===== src/rtl/mole_pkg.sv =====
// Shared types and constants for the whack-a-mole judge.
package mole_pkg;

  typedef enum logic [2:0] {
    IDLE = 3'd0,
    SHOW = 3'd1,
    HIT  = 3'd2,
    MISS = 3'd3,
    OVER = 3'd4
  } state_t;

  localparam logic [3:0] NO_KEY  = 4'd0;
  localparam logic [3:0] POS_MIN = 4'd1;
  localparam logic [3:0] POS_MAX = 4'd9;

  localparam int SCORE_W = 8;
  localparam int ROUND_W = 8;
  localparam int MISS_W  = 3;
  localparam int TIMER_W = 4;

  // Anything outside the 3x3 keypad range lights the first cell.
  function automatic logic [3:0] clamp_pos(input logic [3:0] p);
    return ((p < POS_MIN) || (p > POS_MAX)) ? POS_MIN : p;
  endfunction

endpackage


===== src/rtl/mole_judge.sv =====
// Game judge: latches mole targets, samples keypad once per tick, keeps score/misses/rounds; all outputs registered.
// No backpressure: inputs are sampled every clk_1hz edge. MOLE_STREAK_EN adds a 3-hit streak bonus and streak port.
module mole_judge
  import mole_pkg::*;
#(
  parameter int unsigned ROUNDS   = 20,
  parameter int unsigned WINDOW   = 2,
  parameter int unsigned MAX_MISS = 3
) (
  input  logic                 rst,
  input  logic                 clk_1hz,
  input  logic [3:0]           position,
  input  logic                 start,
  input  logic [3:0]           key_code,
  output logic [3:0]           target,
  output logic [SCORE_W-1:0]   score,
  output logic [MISS_W-1:0]    misses,
  output logic [ROUND_W-1:0]   round_cnt,
  output logic                 hit,
  output logic                 miss,
  output logic                 game_over
`ifdef MOLE_STREAK_EN
  ,
  output logic [1:0]           streak
`endif
);

  localparam logic [ROUND_W-1:0] ROUNDS_L   = ROUND_W'(ROUNDS);
  localparam logic [TIMER_W-1:0] WINDOW_L   = TIMER_W'(WINDOW);
  localparam logic [MISS_W-1:0]  MAX_MISS_L = MISS_W'(MAX_MISS);

  state_t               state, state_nxt;
  logic [TIMER_W-1:0]   timer, timer_nxt;
  logic [3:0]           target_nxt;
  logic [SCORE_W-1:0]   score_nxt, score_sat;
  logic [MISS_W-1:0]    misses_nxt, misses_inc;
  logic [ROUND_W-1:0]   round_nxt, round_inc;
  logic                 hit_nxt, miss_nxt, over_nxt;
  logic                 key_hit, key_wrong, timed_out, end_game;
  logic [1:0]           hit_pts;
  logic [SCORE_W:0]     score_sum;

  // target is never 0 while in SHOW, so NO_KEY can never register as a hit.
  assign key_hit   = (key_code == target);
  assign key_wrong = (key_code != NO_KEY) && !key_hit;
  assign timed_out = (timer == TIMER_W'(1));

  assign score_sum  = {1'b0, score} + {{(SCORE_W-1){1'b0}}, hit_pts};
  assign score_sat  = score_sum[SCORE_W] ? {SCORE_W{1'b1}} : score_sum[SCORE_W-1:0];
  assign misses_inc = (misses == {MISS_W{1'b1}}) ? misses : misses + MISS_W'(1);
  assign round_inc  = (round_cnt < ROUNDS_L) ? round_cnt + ROUND_W'(1) : round_cnt;
  assign end_game   = (round_cnt == ROUNDS_L) || (misses == MAX_MISS_L);

`ifdef MOLE_STREAK_EN
  logic [1:0] streak_nxt;

  assign hit_pts = (streak == 2'd2) ? 2'd2 : 2'd1;

  always_comb begin
    streak_nxt = streak;
    if (state == IDLE && start) begin
      streak_nxt = 2'd0;
    end else if (state == SHOW) begin
      if (key_hit)
        streak_nxt = (streak == 2'd2) ? 2'd0 : streak + 2'd1;
      else if (key_wrong || timed_out)
        streak_nxt = 2'd0;
    end
  end

  always_ff @(posedge clk_1hz or negedge rst) begin
    if (!rst) streak <= 2'd0;
    else      streak <= streak_nxt;
  end
`else
  assign hit_pts = 2'd1;
`endif

  always_comb begin
    state_nxt  = state;
    timer_nxt  = timer;
    target_nxt = target;
    score_nxt  = score;
    misses_nxt = misses;
    round_nxt  = round_cnt;
    hit_nxt    = 1'b0;
    miss_nxt   = 1'b0;
    over_nxt   = 1'b0;
    case (state)
      IDLE: begin
        target_nxt = NO_KEY;
        if (start) begin
          state_nxt  = SHOW;
          target_nxt = clamp_pos(position);
          timer_nxt  = WINDOW_L;
          score_nxt  = '0;
          misses_nxt = '0;
          round_nxt  = '0;
        end
      end
      SHOW: begin
        if (key_hit) begin
          state_nxt  = HIT;
          target_nxt = NO_KEY;
          hit_nxt    = 1'b1;
          score_nxt  = score_sat;
          round_nxt  = round_inc;
        end else if (key_wrong || timed_out) begin
          state_nxt  = MISS;
          target_nxt = NO_KEY;
          miss_nxt   = 1'b1;
          misses_nxt = misses_inc;
          round_nxt  = round_inc;
        end else begin
          timer_nxt = timer - TIMER_W'(1);
        end
      end
      HIT, MISS: begin
        if (end_game) begin
          state_nxt  = OVER;
          target_nxt = NO_KEY;
          over_nxt   = 1'b1;
        end else begin
          state_nxt  = SHOW;
          target_nxt = clamp_pos(position);
          timer_nxt  = WINDOW_L;
        end
      end
      OVER: begin
        target_nxt = NO_KEY;
        over_nxt   = 1'b1;
        if (start) begin
          state_nxt = IDLE;
          over_nxt  = 1'b0;
        end
      end
      default: begin
        state_nxt  = IDLE;
        target_nxt = NO_KEY;
      end
    endcase
  end

  always_ff @(posedge clk_1hz or negedge rst) begin
    if (!rst) begin
      state     <= IDLE;
      timer     <= '0;
      target    <= NO_KEY;
      score     <= '0;
      misses    <= '0;
      round_cnt <= '0;
      hit       <= 1'b0;
      miss      <= 1'b0;
      game_over <= 1'b0;
    end else begin
      state     <= state_nxt;
      timer     <= timer_nxt;
      target    <= target_nxt;
      score     <= score_nxt;
      misses    <= misses_nxt;
      round_cnt <= round_nxt;
      hit       <= hit_nxt;
      miss      <= miss_nxt;
      game_over <= over_nxt;
    end
  end

endmodule


===== config.mk =====
export PLATFORM = asap7
export DESIGN_NAME = mole_judge
export DESIGN_NICKNAME = d
export VERILOG_FILES = /design/src/rtl/mole_pkg.sv /design/src/rtl/mole_judge.sv
export SDC_FILE = /design/constraint.sdc
export NUM_CORES = 1
export LEC_CHECK = 0
export BUFFER_PORTS_ARGS = -buffer_cell BUFx2_ASAP7_75t_R
export CORE_ASPECT_RATIO = 0.75
export CORE_MARGIN = 2
export CORE_UTILIZATION = 61
export CORNER = TC
export DETAILED_ROUTE_END_ITERATION = 16
export GPL_TIMING_DRIVEN = 0
export PLACE_DENSITY = 0.87
export SLEW_MARGIN = 20
export SYNTH_ARGS = -nofsm -noshare
export SYNTH_HDL_FRONTEND = slang
export SYNTH_SLANG_ARGS = --single-unit

===== constraint.sdc =====
# times in ps, capacitances in fF
create_clock -name clk_1hz -period 660 [get_ports clk_1hz]
set_input_delay 66 -clock clk_1hz [delete_from_list [all_inputs] [get_ports clk_1hz]]
set_output_delay 66 -clock clk_1hz [all_outputs]
set_load 2 [all_outputs]

* Word-level counts from Yosys, hierarchy flattened
Index checks and enable logic that the tools add are counted.
** Word-level totals
- Output and inout port bits :: 26
- Register bits :: 33
- Input port bits :: 11
- Logic and storage cells :: 86
** Cells by class
- Equal/unequal tests :: 18
- Mux-type cells :: 37
- Reduce and logical (&&, ||, !) cells :: 15
- Magnitude comparators :: 3
- $add $sub $neg :: 4
** Operators by type and width (number)
- 8-bit 2-to-1 mux :: 6
- 4-bit 2-to-1 mux :: 9
- 8-bit one-hot mux with 2 select lines :: 2
- 3-bit 2-to-1 mux :: 8
- 4-bit one-hot mux with 3 select lines :: 2
- 2-bit != test (second input constant) :: 8
- 3-bit one-hot mux with 4 select lines :: 1
- 5-bit AND reduction :: 2
- 8-bit by 1-bit adder with 9-bit output (second input constant) :: 1
- 3-bit by 2-bit == test with 1-bit output (second input constant) :: 3
- 3-bit AND reduction :: 3
- 8-bit by 1-bit adder with 8-bit output (second input constant) :: 1
- 8-bit by 5-bit == test with 1-bit output (second input constant) :: 1
- 8-bit by 5-bit < comparator with 1-bit output (second input constant) :: 1
- 1-bit 2-to-1 mux :: 7
- 3-bit == test (second input constant) :: 2
- 3-bit one-hot mux with 2 select lines :: 1
- 4-bit by 1-bit == test with 1-bit output (second input constant) :: 1
- 4-bit == test :: 1
- 4-bit greater-than comparator (second input constant) :: 1
- 4-bit by 1-bit < comparator with 1-bit output (second input constant) :: 1
- 4-bit nonzero test :: 1
- 4-bit by 1-bit subtractor with 4-bit output (second input constant) :: 1
- 3-bit by 1-bit adder with 3-bit output (second input constant) :: 1
- 10 further kinds :: 12

* Longest topological paths before layout
Gate-level depths: netlist (run 1).
- Word-level depth :: 7
- Depth in mapped cells :: 6
- Depth with buffers taken out :: 5

* Worst setup path after synthesis (run 1)
No wires, ideal clock.
- Kind :: reg-to-reg
- From :: register target[2]
- To :: register timer[3]
- Period minus slack after synthesis :: 278.1 ps
- Stages on the path, launching flop included :: 7
- Arrival :: 250.5 ps
- Slack :: 381.9 ps
- Setup time :: 27.5 ps
- Required time :: 632.5 ps
- Cells stage by stage :: DFFASRHQNx1 XOR2x2 AND4x2 OR4x2 BUFx12f OR2x6 AOI22x1
** Between the ends
- Longest elaborated chain between the ends :: 6
** Ends and longest elaborated chain
- from (decl) :: RTL line mole_judge.sv:15 : output logic [3:0] target,
- from (signal assigned) :: RTL line mole_judge.sv:158 : target <= target_nxt;
- 4-bit == test (*) :: RTL line mole_judge.sv:44 : assign key_hit = (key_code == target);
- 1-bit logical NOT :: RTL line mole_judge.sv:45 : assign key_wrong = (key_code != NO_KEY) && !key_hit;
- 1-bit logical AND :: RTL line mole_judge.sv:45
- 1-bit logical OR :: RTL line mole_judge.sv:108 : end else if (key_wrong || timed_out) begin
- 2-bit != test (no source line)
- 5-bit AND reduction (no source line) (*)
- to (signal assigned) :: RTL line mole_judge.sv:157 : timer <= timer_nxt;
- to (decl) :: RTL line mole_judge.sv:33 : logic [TIMER_W-1:0] timer, timer_nxt;
Every way passes the cells marked *; elsewhere a longest branch is shown, timed or not.
A chain may end at the register's enable or synchronous reset.

* Final worst setup path (run 1)
- From :: register state[2]
- To :: register timer[3]
** Between the ends
- Longest elaborated chain between the ends :: 4
** Ends and longest elaborated chain
- from (decl) :: RTL line mole_judge.sv:32 : state_t state, state_nxt;
- from (signal assigned) :: RTL line mole_judge.sv:156 : state <= state_nxt;
- 3-bit by 2-bit == test with 1-bit output :: RTL line mole_judge.sv:89 : case (state)
- 2-bit OR reduction :: RTL line mole_judge.sv:89
- 2-bit != test (no source line) or 3-bit nonzero test (tied branches)
- 5-bit AND reduction (no source line)
Parallel ways exist; a longest one is shown, timed or not.

==> impl_metrics.yaml, run 1 <==
timing:
  fin_crit_ps: 292
  period_share_pct: 44.3
  rsz0062_at_grt: "false"
  drv_slew: 0
  fin_skew_ps: 4.65
  setup_viol: 0
  fin_tns_setup_ps: 0
  finalHoldViolations: 0
  worst-slew-pin-transition_ps: 139
  timing.max_slew.rel_slack_pct: 56.5
  setup_ws_ps: 368
  fmax_ghz: 3.42
critical_path:
  critPathRequiredTime_ps: 693
  end_kind: "flop"
  critPathTopFamily: "simple AND/OR/NAND/NOR gates"
  crit_arrival_ps: 325
  slowest_stage: "DFFASRHQNx1"
  worstPathCellList: "NAND2x2 > OR2x2 > OR4x2 > BUFx12f > OR2x6 > AOI22x1"
  r2r_cells: 6
  startpoint_type: "flop"
  rr_startpoint: "state[2]"
  timing.critical_path.buf_inv: 1
  worstPathMaxFanout: 10
  path_class: "reg2reg"
  r2r_setup_slack_ps: 368
  r2r-end: "timer[3]"
  crit_start: "state[2]"
  cpPeakStageDelay_ps: 88
floorplanning:
  start_util_pct: 64.7
  rows: 21
  die_x_um: 11.9
  dieArea_sq_um: 119
  io_pins: 37
  core_sq_um: 44.7
  die_h_um: 9.96
final_layout:
  drive_gt1_share_pct: 31.3
  fin_cells: 320
  layout_commonest_cell: "BUFx2"
  final_nets: 289
  syn2layout_area_growth_pct: 20.3
  design_area_sq_um: 34.8
  num_antenna_cells: 0
  final_cell_mix: "BUFx2, INVx1, DFFASRHQNx1, TIEHIx1, AO21x1"
routing:
  route.detailed.drc: 0
  m3_length_um: 266
  via_per_inst: 6.81
  drtIter0Drc: 77
  wl_per_cell_um: 1.78
  route.vias.total: 2178
  drtPass1Iterations: 3
  ant_nets: 0
  routed_wirelength_um: 568
  route.m4.wl_um: 79
  wl_m2_um: 203
global_route:
  grt_use_total_pct: 5.96
  grt_first_pass_wirelength_um: 921
  grt_max_degree: 34
  grt_pass1_vias: 1993
  overflow: 0
power_and_ir_drop:
  p_leak_nw: 25.1
  p_sw_mw: 0.131
  clkPwrFrac_pct: 11.1
  p_comb_share_pct: 56.6
  p_int_mw: 0.165
  peakVddDrop_mv: 2.88
  swShare_pct: 44.2
  seqPwrFrac_pct: 32.3
  pwr_density_cell_nw_per_um2: 8530
  p_total_mw: 0.297
logic_synthesis:
  synth_area_sq_um: 28.9
  postSynthCellCount: 203
  synthArstFlopShare_pct: 100
  ys_ff_latch: 33
  ys_seq_area_share_pct: 43.3
  ys_dominant_reg_cell: "DFFASRHQNx1"
  synth_area_leaders: "DFFASRHQNx1, INVx1, AO21x1"
  synth_top_area_share_pct: 43.3
  synth.distinct_cells: 39
  postSynthAreaPerCell_sq_um: 0.142
  post-synth-top-area-cell: "DFFASRHQNx1"
  yosysWarnings: 1
clock_tree:
  cts_buffers: 5
  cts_tree: "built"
  clk_latency_ps: 51
  cts_resized: 0
  clk_pin_slew_ps: 29
  cts_setup_buffers: 0
  holdBufCountCts: 0
  cts_sinks: 33
  cts_max_level: 2
  cts_buffer_depth: 2
  cts-root-buf: "BUFx2"
hold_path:
  hp-start: "position[0]"
  holdPathStages: 3
  holdCritPathClass: "in2reg"
  min_to: "target[0]"
placement:
  post_dp_cell_area_sq_um: 34.2
  dp_hpwl_um: 450
  port_buffers: 36
  pre_cts_slack_ps: 365
  post-place-cells: 313
  place.gp.congestion: 0.558
flow_run:
  cap_violations: 0
outcome:
  status: "finished, final reports clean"
[final cells by class]
class,instances,area (sq um)
Buffer,5,0.685
Clock buffer,7,0.612
Fill cell,240,9.93
Inverter,38,1.68
Multi-Input combinational cell,126,14.0
Sequential cell,33,12.5
Tap cell,42,1.22
Tie cell,33,1.44
Timing Repair Buffer,36,2.62
[power groups by stage]
stage | clock network (mW) | registers, mW | logic [mW]
global route | 0.0348 | 0.0974 | 0.176
global placement | 0 | 0.0971 | 0.166
finish | 0.0329 | 0.0959 | 0.168
detailed placement | 0 | 0.0974 | 0.168
CTS | 0.0330 | 0.0958 | 0.168
floorplan | 0 | 0.0948 | 0.137
[synth_stat cells (2+ instances only)]
cell type	count
INVx1	37
NAND2x1	9
AND4x2	2
OAI21x1	2
AO32x1	5
XNOR2x1	4
OR2x2	5
AND2x2	3
AND4x1	4
OR3x1	6
OR4x1	4
NOR2x1	11
OA211x2	6
OR5x1	2
AO21x1	16
DFFASRHQNx1	33
OAI22x1	6
AND3x1	4
AOI22x1	3
AO21x2	2
NAND3x1	2
AOI21x1	8
OA21x2	10
XOR2x2	4
[logic make-up (layout without fill, tap and decap cells)]
family,Yosys count,count (layout),share of synthesized area [%]
AOI/OAI and AO/OA,60,60,23.2
and+or+nand+nor,58,58,20.6
buffers and inverters,43,86,8.17
DFF,33,33,43.3
xor gates and xnor gates,8,8,4.64
other,1,33,0.151
[sequential cells by signal, indices dropped and copies added (netlist names)]
signal,cells
miss,1
target,4
score,8
state,3
game_over,1
hit,1
timer,4
misses,3
round_cnt,8
[stage by stage]
stage                     util (%)  hold slack, ps
after detailed placement      76.4            62.0
after global routing          77.8            26.3
after floorplan                  -            44.8
final                         77.8            29.4
after global placement        76.4            60.9
after CTS                     77.8            28.5
[how the worst max path moves through the flow]
stage	to	slack [ps]	cells past startpoint
floorplan	timer[3]	382	6
global placement	timer[3]	366	7
CTS	timer[3]	368	6
detailed placement	timer[3]	365	7
finish	timer[3]	368	6
global route	timer[3]	360	6
[per-layer routing]
layer	share of wire, %	up-vias	GRT usage (%)
M1	-	804	-
M2	36	1193	13.3
M3	47	154	11.0
M4	14	27	3.05
M5	3.3	0	2.05
M6	0	0	0
M7	0	-	0
[tightest hold or removal path, cell delays in order]
cell	delay, ps
BUFx2	15
AOI21x1	9
OAI22x1	8
Note: power is estimated with default switching activity, not from simulation.
==> run 2, diff against run 1 <==
ABC_AREA = 1   (was default)
CORE_UTILIZATION = 58   (was 61)
PLACE_DENSITY = 0.83   (was 0.87)
clock period = 270 ps   (was 660 ps; I/O delays follow)
==> run 2 against run 1 <==
Net effect: final area rose by 22%; sequential share of layout area down 6.4 points; via count up 13%; global-route usage fell by 0.093 points; hold slack worse by 25 ps; die area is 14% higher; final cell count is 25% higher; sequential cell count unchanged; routed wire length is 12% higher; non-clock buffer count grew 28; clock power grew to 3.2 times the previous value; sequential power grew 110%; critical path type unchanged; critical endpoint is now round_cnt[3]; largest cell class unchanged.
==> impl_metrics.yaml, run 2 <==
timing:
  fin_skew_ps: 4.63
  timing.max_slew.rel_slack_pct: 53.5
  fin_hold_ws_ps: 4.83
  fin_tns_setup_ps: 0
  fmax_ghz: 3.75
  fin_crit_ps: 266
  setup_viol: 0
  worst-slew-pin-transition_ps: 149
  drv_slew: 0
  period_share_pct: 98.7
  setup_ws_ps: 3.53
  finalHoldViolations: 0
logic_synthesis:
  synth_area_leaders: "DFFASRHQNx1, OAI21x1, NAND2x1"
  synth_area_sq_um: 33.8
  ys_dominant_reg_cell: "DFFASRHQNx1"
  yosysWarnings: 1
  synthArstFlopShare_pct: 100
  ys_seq_area_share_pct: 37.0
  postSynthCellCount: 252
  synth.distinct_cells: 30
  ys_ff_latch: 33
  ys_top_cells_by_count: "INVx1, DFFASRHQNx1, OAI21x1"
  postSynthAreaPerCell_sq_um: 0.134
  synth_top_area_share_pct: 37.0
  synth_most_common_cell: "INVx1"
  post-synth-top-area-cell: "DFFASRHQNx1"
global_route:
  grt_first_pass_wirelength_um: 1040
  grt_pass1_vias: 2193
  grt_use_total_pct: 5.87
  overflow: 0
  grt_max_degree: 34
routing:
  via_per_inst: 6.13
  ant_nets: 0
  wl_per_cell_um: 1.59
  route.detailed.drc: 0
  routed_wirelength_um: 638
  drtIter0Drc: 58
  route.vias.total: 2458
  drtPass1Iterations: 4
final_layout:
  final_cell_mix: "BUFx2, INVx1, DFFASRHQNx1, TIEHIx1, BUFx3"
  reg_top3: "round_cnt: 8 flops, score: 8 flops"
  final_nets: 365
  design_area_sq_um: 42.4
  fin_cells: 401
  layout_commonest_cell: "BUFx2"
  num_antenna_cells: 0
  syn2layout_area_growth_pct: 25.4
  drive_gt1_share_pct: 39.7
  final_core_util_pct: 78.0
power_and_ir_drop:
  swShare_pct: 47.2
  peakVddDrop_mv: 8.82
  p_sw_mw: 0.437
  p_total_mw: 0.928
  p_leak_nw: 33.0
  p_comb_share_pct: 66.6
  clkPwrFrac_pct: 11.4
  p_int_mw: 0.490
  seqPwrFrac_pct: 22.0
  pwr_density_cell_nw_per_um2: 21900
clock_tree:
  clk_pin_slew_ps: 34
  cts-root-buf: "BUFx2"
  cts_tree: "built"
  cts_sinks: 33
  cts_buffers: 5
  cts_max_level: 2
  clk_latency_ps: 54
  cts_buffer_depth: 2
placement:
  place.gp.congestion: 0.565
  port_buffers: 36
  pre_cts_slack_ps: -10.5
  dp_hpwl_um: 477
  post-place-cells: 366
  post_dp_cell_area_sq_um: 39.2
critical_path:
  worstPathCellList: "XOR2x2 > NAND2x2 > NOR2x2 > OAI21x1 > OAI21x1 > BUFx3 > AND2x4 > NOR2x2"
  critPathRequiredTime_ps: 309
  cpPeakStageDelay_ps: 69
  crit_arrival_ps: 305
  end_kind: "flop"
  worstPathMaxFanout: 5
  startpoint_type: "flop"
  path_class: "reg2reg"
  critPathTopFamily: "flip-flops"
  timing.critical_path.buf_inv: 1
  slowest_stage: "DFFASRHQNx1"
floorplanning:
  dieArea_sq_um: 136
  die_x_um: 12.8
  core_sq_um: 54.3
  die_h_um: 10.6
  io_pins: 37
  start_util_pct: 62.2
  rows: 23
hold_path:
  holdCritPathClass: "in2reg"
flow_run:
  cap_violations: 0
outcome:
  status: "finished, final reports clean"
==> run 2: final cells by class <==
type	instances	area (sq um)
repair buffers	63	4.93
inverters	46	2.36
fillers	299	12.0
tie cells	33	1.44
clock inverters	1	0.0875
clock buffers	7	0.773
plain buffers	6	0.554
well taps	46	1.34
flip-flops and latches	33	12.5
multi-input cells	166	18.4
==> run 2: repair_timing <==
action                                  CTS  global route
endpoints found under the setup margin   14            11
hold endpoints to repair                 36             0
setup buffers                            11            11
gates cloned                              0             1
pin swaps                                 0             7
resized for setup                         0             4
hold buffers                              4             0
==> run 2: worst register-to-register path, stage by stage, from the launching register on <==
cell and delay (ps):
DFFASRHQNx1 69, XOR2x2 36, NAND2x2 16, NOR2x2 16
OAI21x1 31, OAI21x1 24, BUFx3 30, AND2x4 22
NOR2x2 8
==> run 2: power groups by stage <==
stage,Sequential [mW],Combinational [mW],Clock [mW]
after floorplan,0.213,0.477,0
after global placement,0.218,0.545,0
after detailed placement,0.219,0.550,0
after CTS,0.206,0.583,0.107
after global routing,0.207,0.646,0.112
final,0.204,0.618,0.106
==> run 2: worst paths after layout <==
path                       cells past startpoint        start  slack (ps)           end
hold / removal                                 4  position[0]           5     target[0]
setup / recovery                               8    target[0]           4  round_cnt[3]
setup reg to reg                               8    target[0]           4  round_cnt[3]
min in group asynchronous                      2          rst           5      timer[2]
hold reg to reg                                2     score[4]          68      score[4]
max in group asynchronous                      2          rst         226      state[0]
==> run 2: logic make-up after synthesis <==
group,synth area share [%]
compound gates,18.2
xor+xnor,6.17
buf+inv,8.58
flops,37.0
other cells,0.129
simple gates,29.9
==> run 2: layer usage <==
layer  part of all wire (%)  track usage (%)  up-vias  routed length, um
M6                        0                0        0                  0
M2                       37             13.3     1312                233
M5                      2.2             1.40        0                 14
M4                       12             2.47       23                 76
M3                       49             11.3      161                313
M1                        -                -      962                  -
M7                        0                0        -                  0
==> run 3, diff against run 2 <==
ABC_AREA = default   (was 1)
BUFFER_PORTS_ARGS = -buffer_cell BUFx4_ASAP7_75t_R   (was -buffer_cell BUFx2_ASAP7_75t_R)
CORE_UTILIZATION = 57   (was 58)
==> run 3 against run 2 <==
Net effect: the flow now finishes with violations (setup timing); sequential cell count unchanged; final area down 9.0%; final cell count down 13%; sequential share of layout area up 2.9 points; largest cell class unchanged; largest power group unchanged.
==> impl_metrics.yaml, run 3 (synthesis gave the netlist of run 1 again) <==
timing:
  fin_skew_ps: 5.25
  fin_hold_ws_ps: 4.39
  rsz0062_at_grt: "true"
  drv_slew: 0
  period_share_pct: 103
  setup_viol: 9
  setup_ws_ps: -7.67
  fin_crit_ps: 278
  fmax_ghz: 3.60
  timing.max_slew.rel_slack_pct: 79.2
  finalHoldViolations: 0
  worst-slew-pin-transition_ps: 66.5
  fin_tns_setup_ps: -30.4
routing:
  route.detailed.drc: 0
  wl_per_cell_um: 1.84
  route.m4.wl_um: 108
  route.vias.total: 2350
  drtPass1Iterations: 3
  ant_nets: 0
  via_per_inst: 6.75
  m3_length_um: 297
  drtIter0Drc: 62
  routed_wirelength_um: 642
  wl_m2_um: 218
outcome:
  status: "finished with violations"
  violations: "setup timing"
global_route:
  grt_pass1_vias: 2082
  grt_first_pass_wirelength_um: 1030
  grt_use_total_pct: 6.38
  overflow: 0
  grt_max_degree: 26
floorplanning:
  core_sq_um: 48.4
  start_util_pct: 59.7
  io_pins: 37
  die_x_um: 12.2
  dieArea_sq_um: 124
  die_h_um: 10.2
  rows: 22
final_layout:
  reg_top3: "round_cnt: 8 flops, score: 8 flops"
  syn2layout_area_growth_pct: 33.3
  final_cell_mix: "INVx1, BUFx4, DFFASRHQNx1, TIEHIx1, BUFx3"
  fin_cells: 348
  num_antenna_cells: 0
  drive_gt1_share_pct: 38.2
  design_area_sq_um: 38.5
  fillers: 244
  final_nets: 314
clock_tree:
  cts_buffers: 5
  cts-root-buf: "BUFx2"
  clk_pin_slew_ps: 33
  cts_tree: "built"
  cts_buffer_depth: 2
  clk_latency_ps: 52
  cts_sinks: 33
  cts_max_level: 2
critical_path:
  startpoint_type: "flop"
  end_kind: "flop"
  path_class: "reg2reg"
  crit_arrival_ps: 312
  critPathRequiredTime_ps: 304
  worstPathMaxFanout: 6
placement:
  dp_hpwl_um: 461
  post-place-cells: 315
  post_dp_cell_area_sq_um: 35.3
  port_buffers: 36
  place.gp.congestion: 0.549
power_and_ir_drop:
  p_leak_nw: 32.4
  p_total_mw: 0.810
  peakVddDrop_mv: 7.38
  pwr_density_cell_nw_per_um2: 21000
flow_run:
  cap_violations: 0
hold_path:
  holdCritPathClass: "in2reg"
==> run 3: cell types whose count changed in the layout (fill, tap and decap cells not counted), sizes merged, moves of 9 or more <==
cell	before	now
OAI21	25	2
AND3	13	4
NAND2	29	10
AND2	14	5
NOR2	27	11
INV	47	38
==> run 3: cell type report <==
type	instances	area (sq um)	share of cell area, %
Buffer	4	0.539	1.40
Clock buffer	8	0.919	2.38
Inverter	38	1.69	4.39
Multi-Input combinational cell	127	14.3	37.1
Sequential cell	33	12.5	32.5
Tap cell	44	1.28	3.33
Tie cell	33	1.44	3.74
Timing Repair Buffer	61	5.86	15.2
==> run 3: where the power goes <==
part | switching, mW | internal [mW]
Sequential | 0.0489 | 0.179
Combinational | 0.240 | 0.235
Clock | 0.0489 | 0.0589
==> run 3: worst paths after layout <==
path	start	endpoint	slack [ps]	cells past startpoint
worst min-delay path	start	state[2]	4	3
max in group asynchronous	rst	misses[1]	197	4
worst max-delay path	target[2]	timer[3]	-8	6
worst max register to register	target[2]	timer[3]	-8	6
worst min register to register	timer[2]	timer[2]	60	1
min in group asynchronous	rst	score[0]	9	3
==> run 3: through the flow <==
| stage | util [%] | setup slack [ps] |
|---|---|---|
| final | 79.6 | -7.67 |
| after floorplan | - | -6.25 |
| after CTS | 78.2 | -5.07 |
| after global placement | 72.8 | -20.6 |
| after detailed placement | 72.8 | -22.0 |
| after global routing | 79.6 | -11.5 |
==> run 3: worst max-delay path, stage by stage (launching register included) <==
cell and delay (ps):
DFFASRHQNx1 79, XOR2x2 34, AND4x2 23, OR4x2 55, BUFx12f 26, OR2x6 26
AOI22x1 14
==> run 3: repair_timing <==
| item | CTS | global route |
|---|---|---|
| endpoints found under the setup margin | 20 | 18 |
| gates resized for setup | 3 | 2 |
| endpoints found under the hold margin | 34 | 2 |
| pin swaps | 9 | 16 |
| gates cloned | 1 | 1 |
| setup buffers | 15 | 3 |
| hold buffers | 4 | 2 |
==> run 3: per-layer routing <==
layer	GRT usage [%]	share of wire [%]	vias up
M1	-	-	855
M2	14.5	34	1246
M3	12.1	46	224
M4	3.16	17	25
M5	1.33	2.8	0
M6	0	0	0
M7	0	0	-
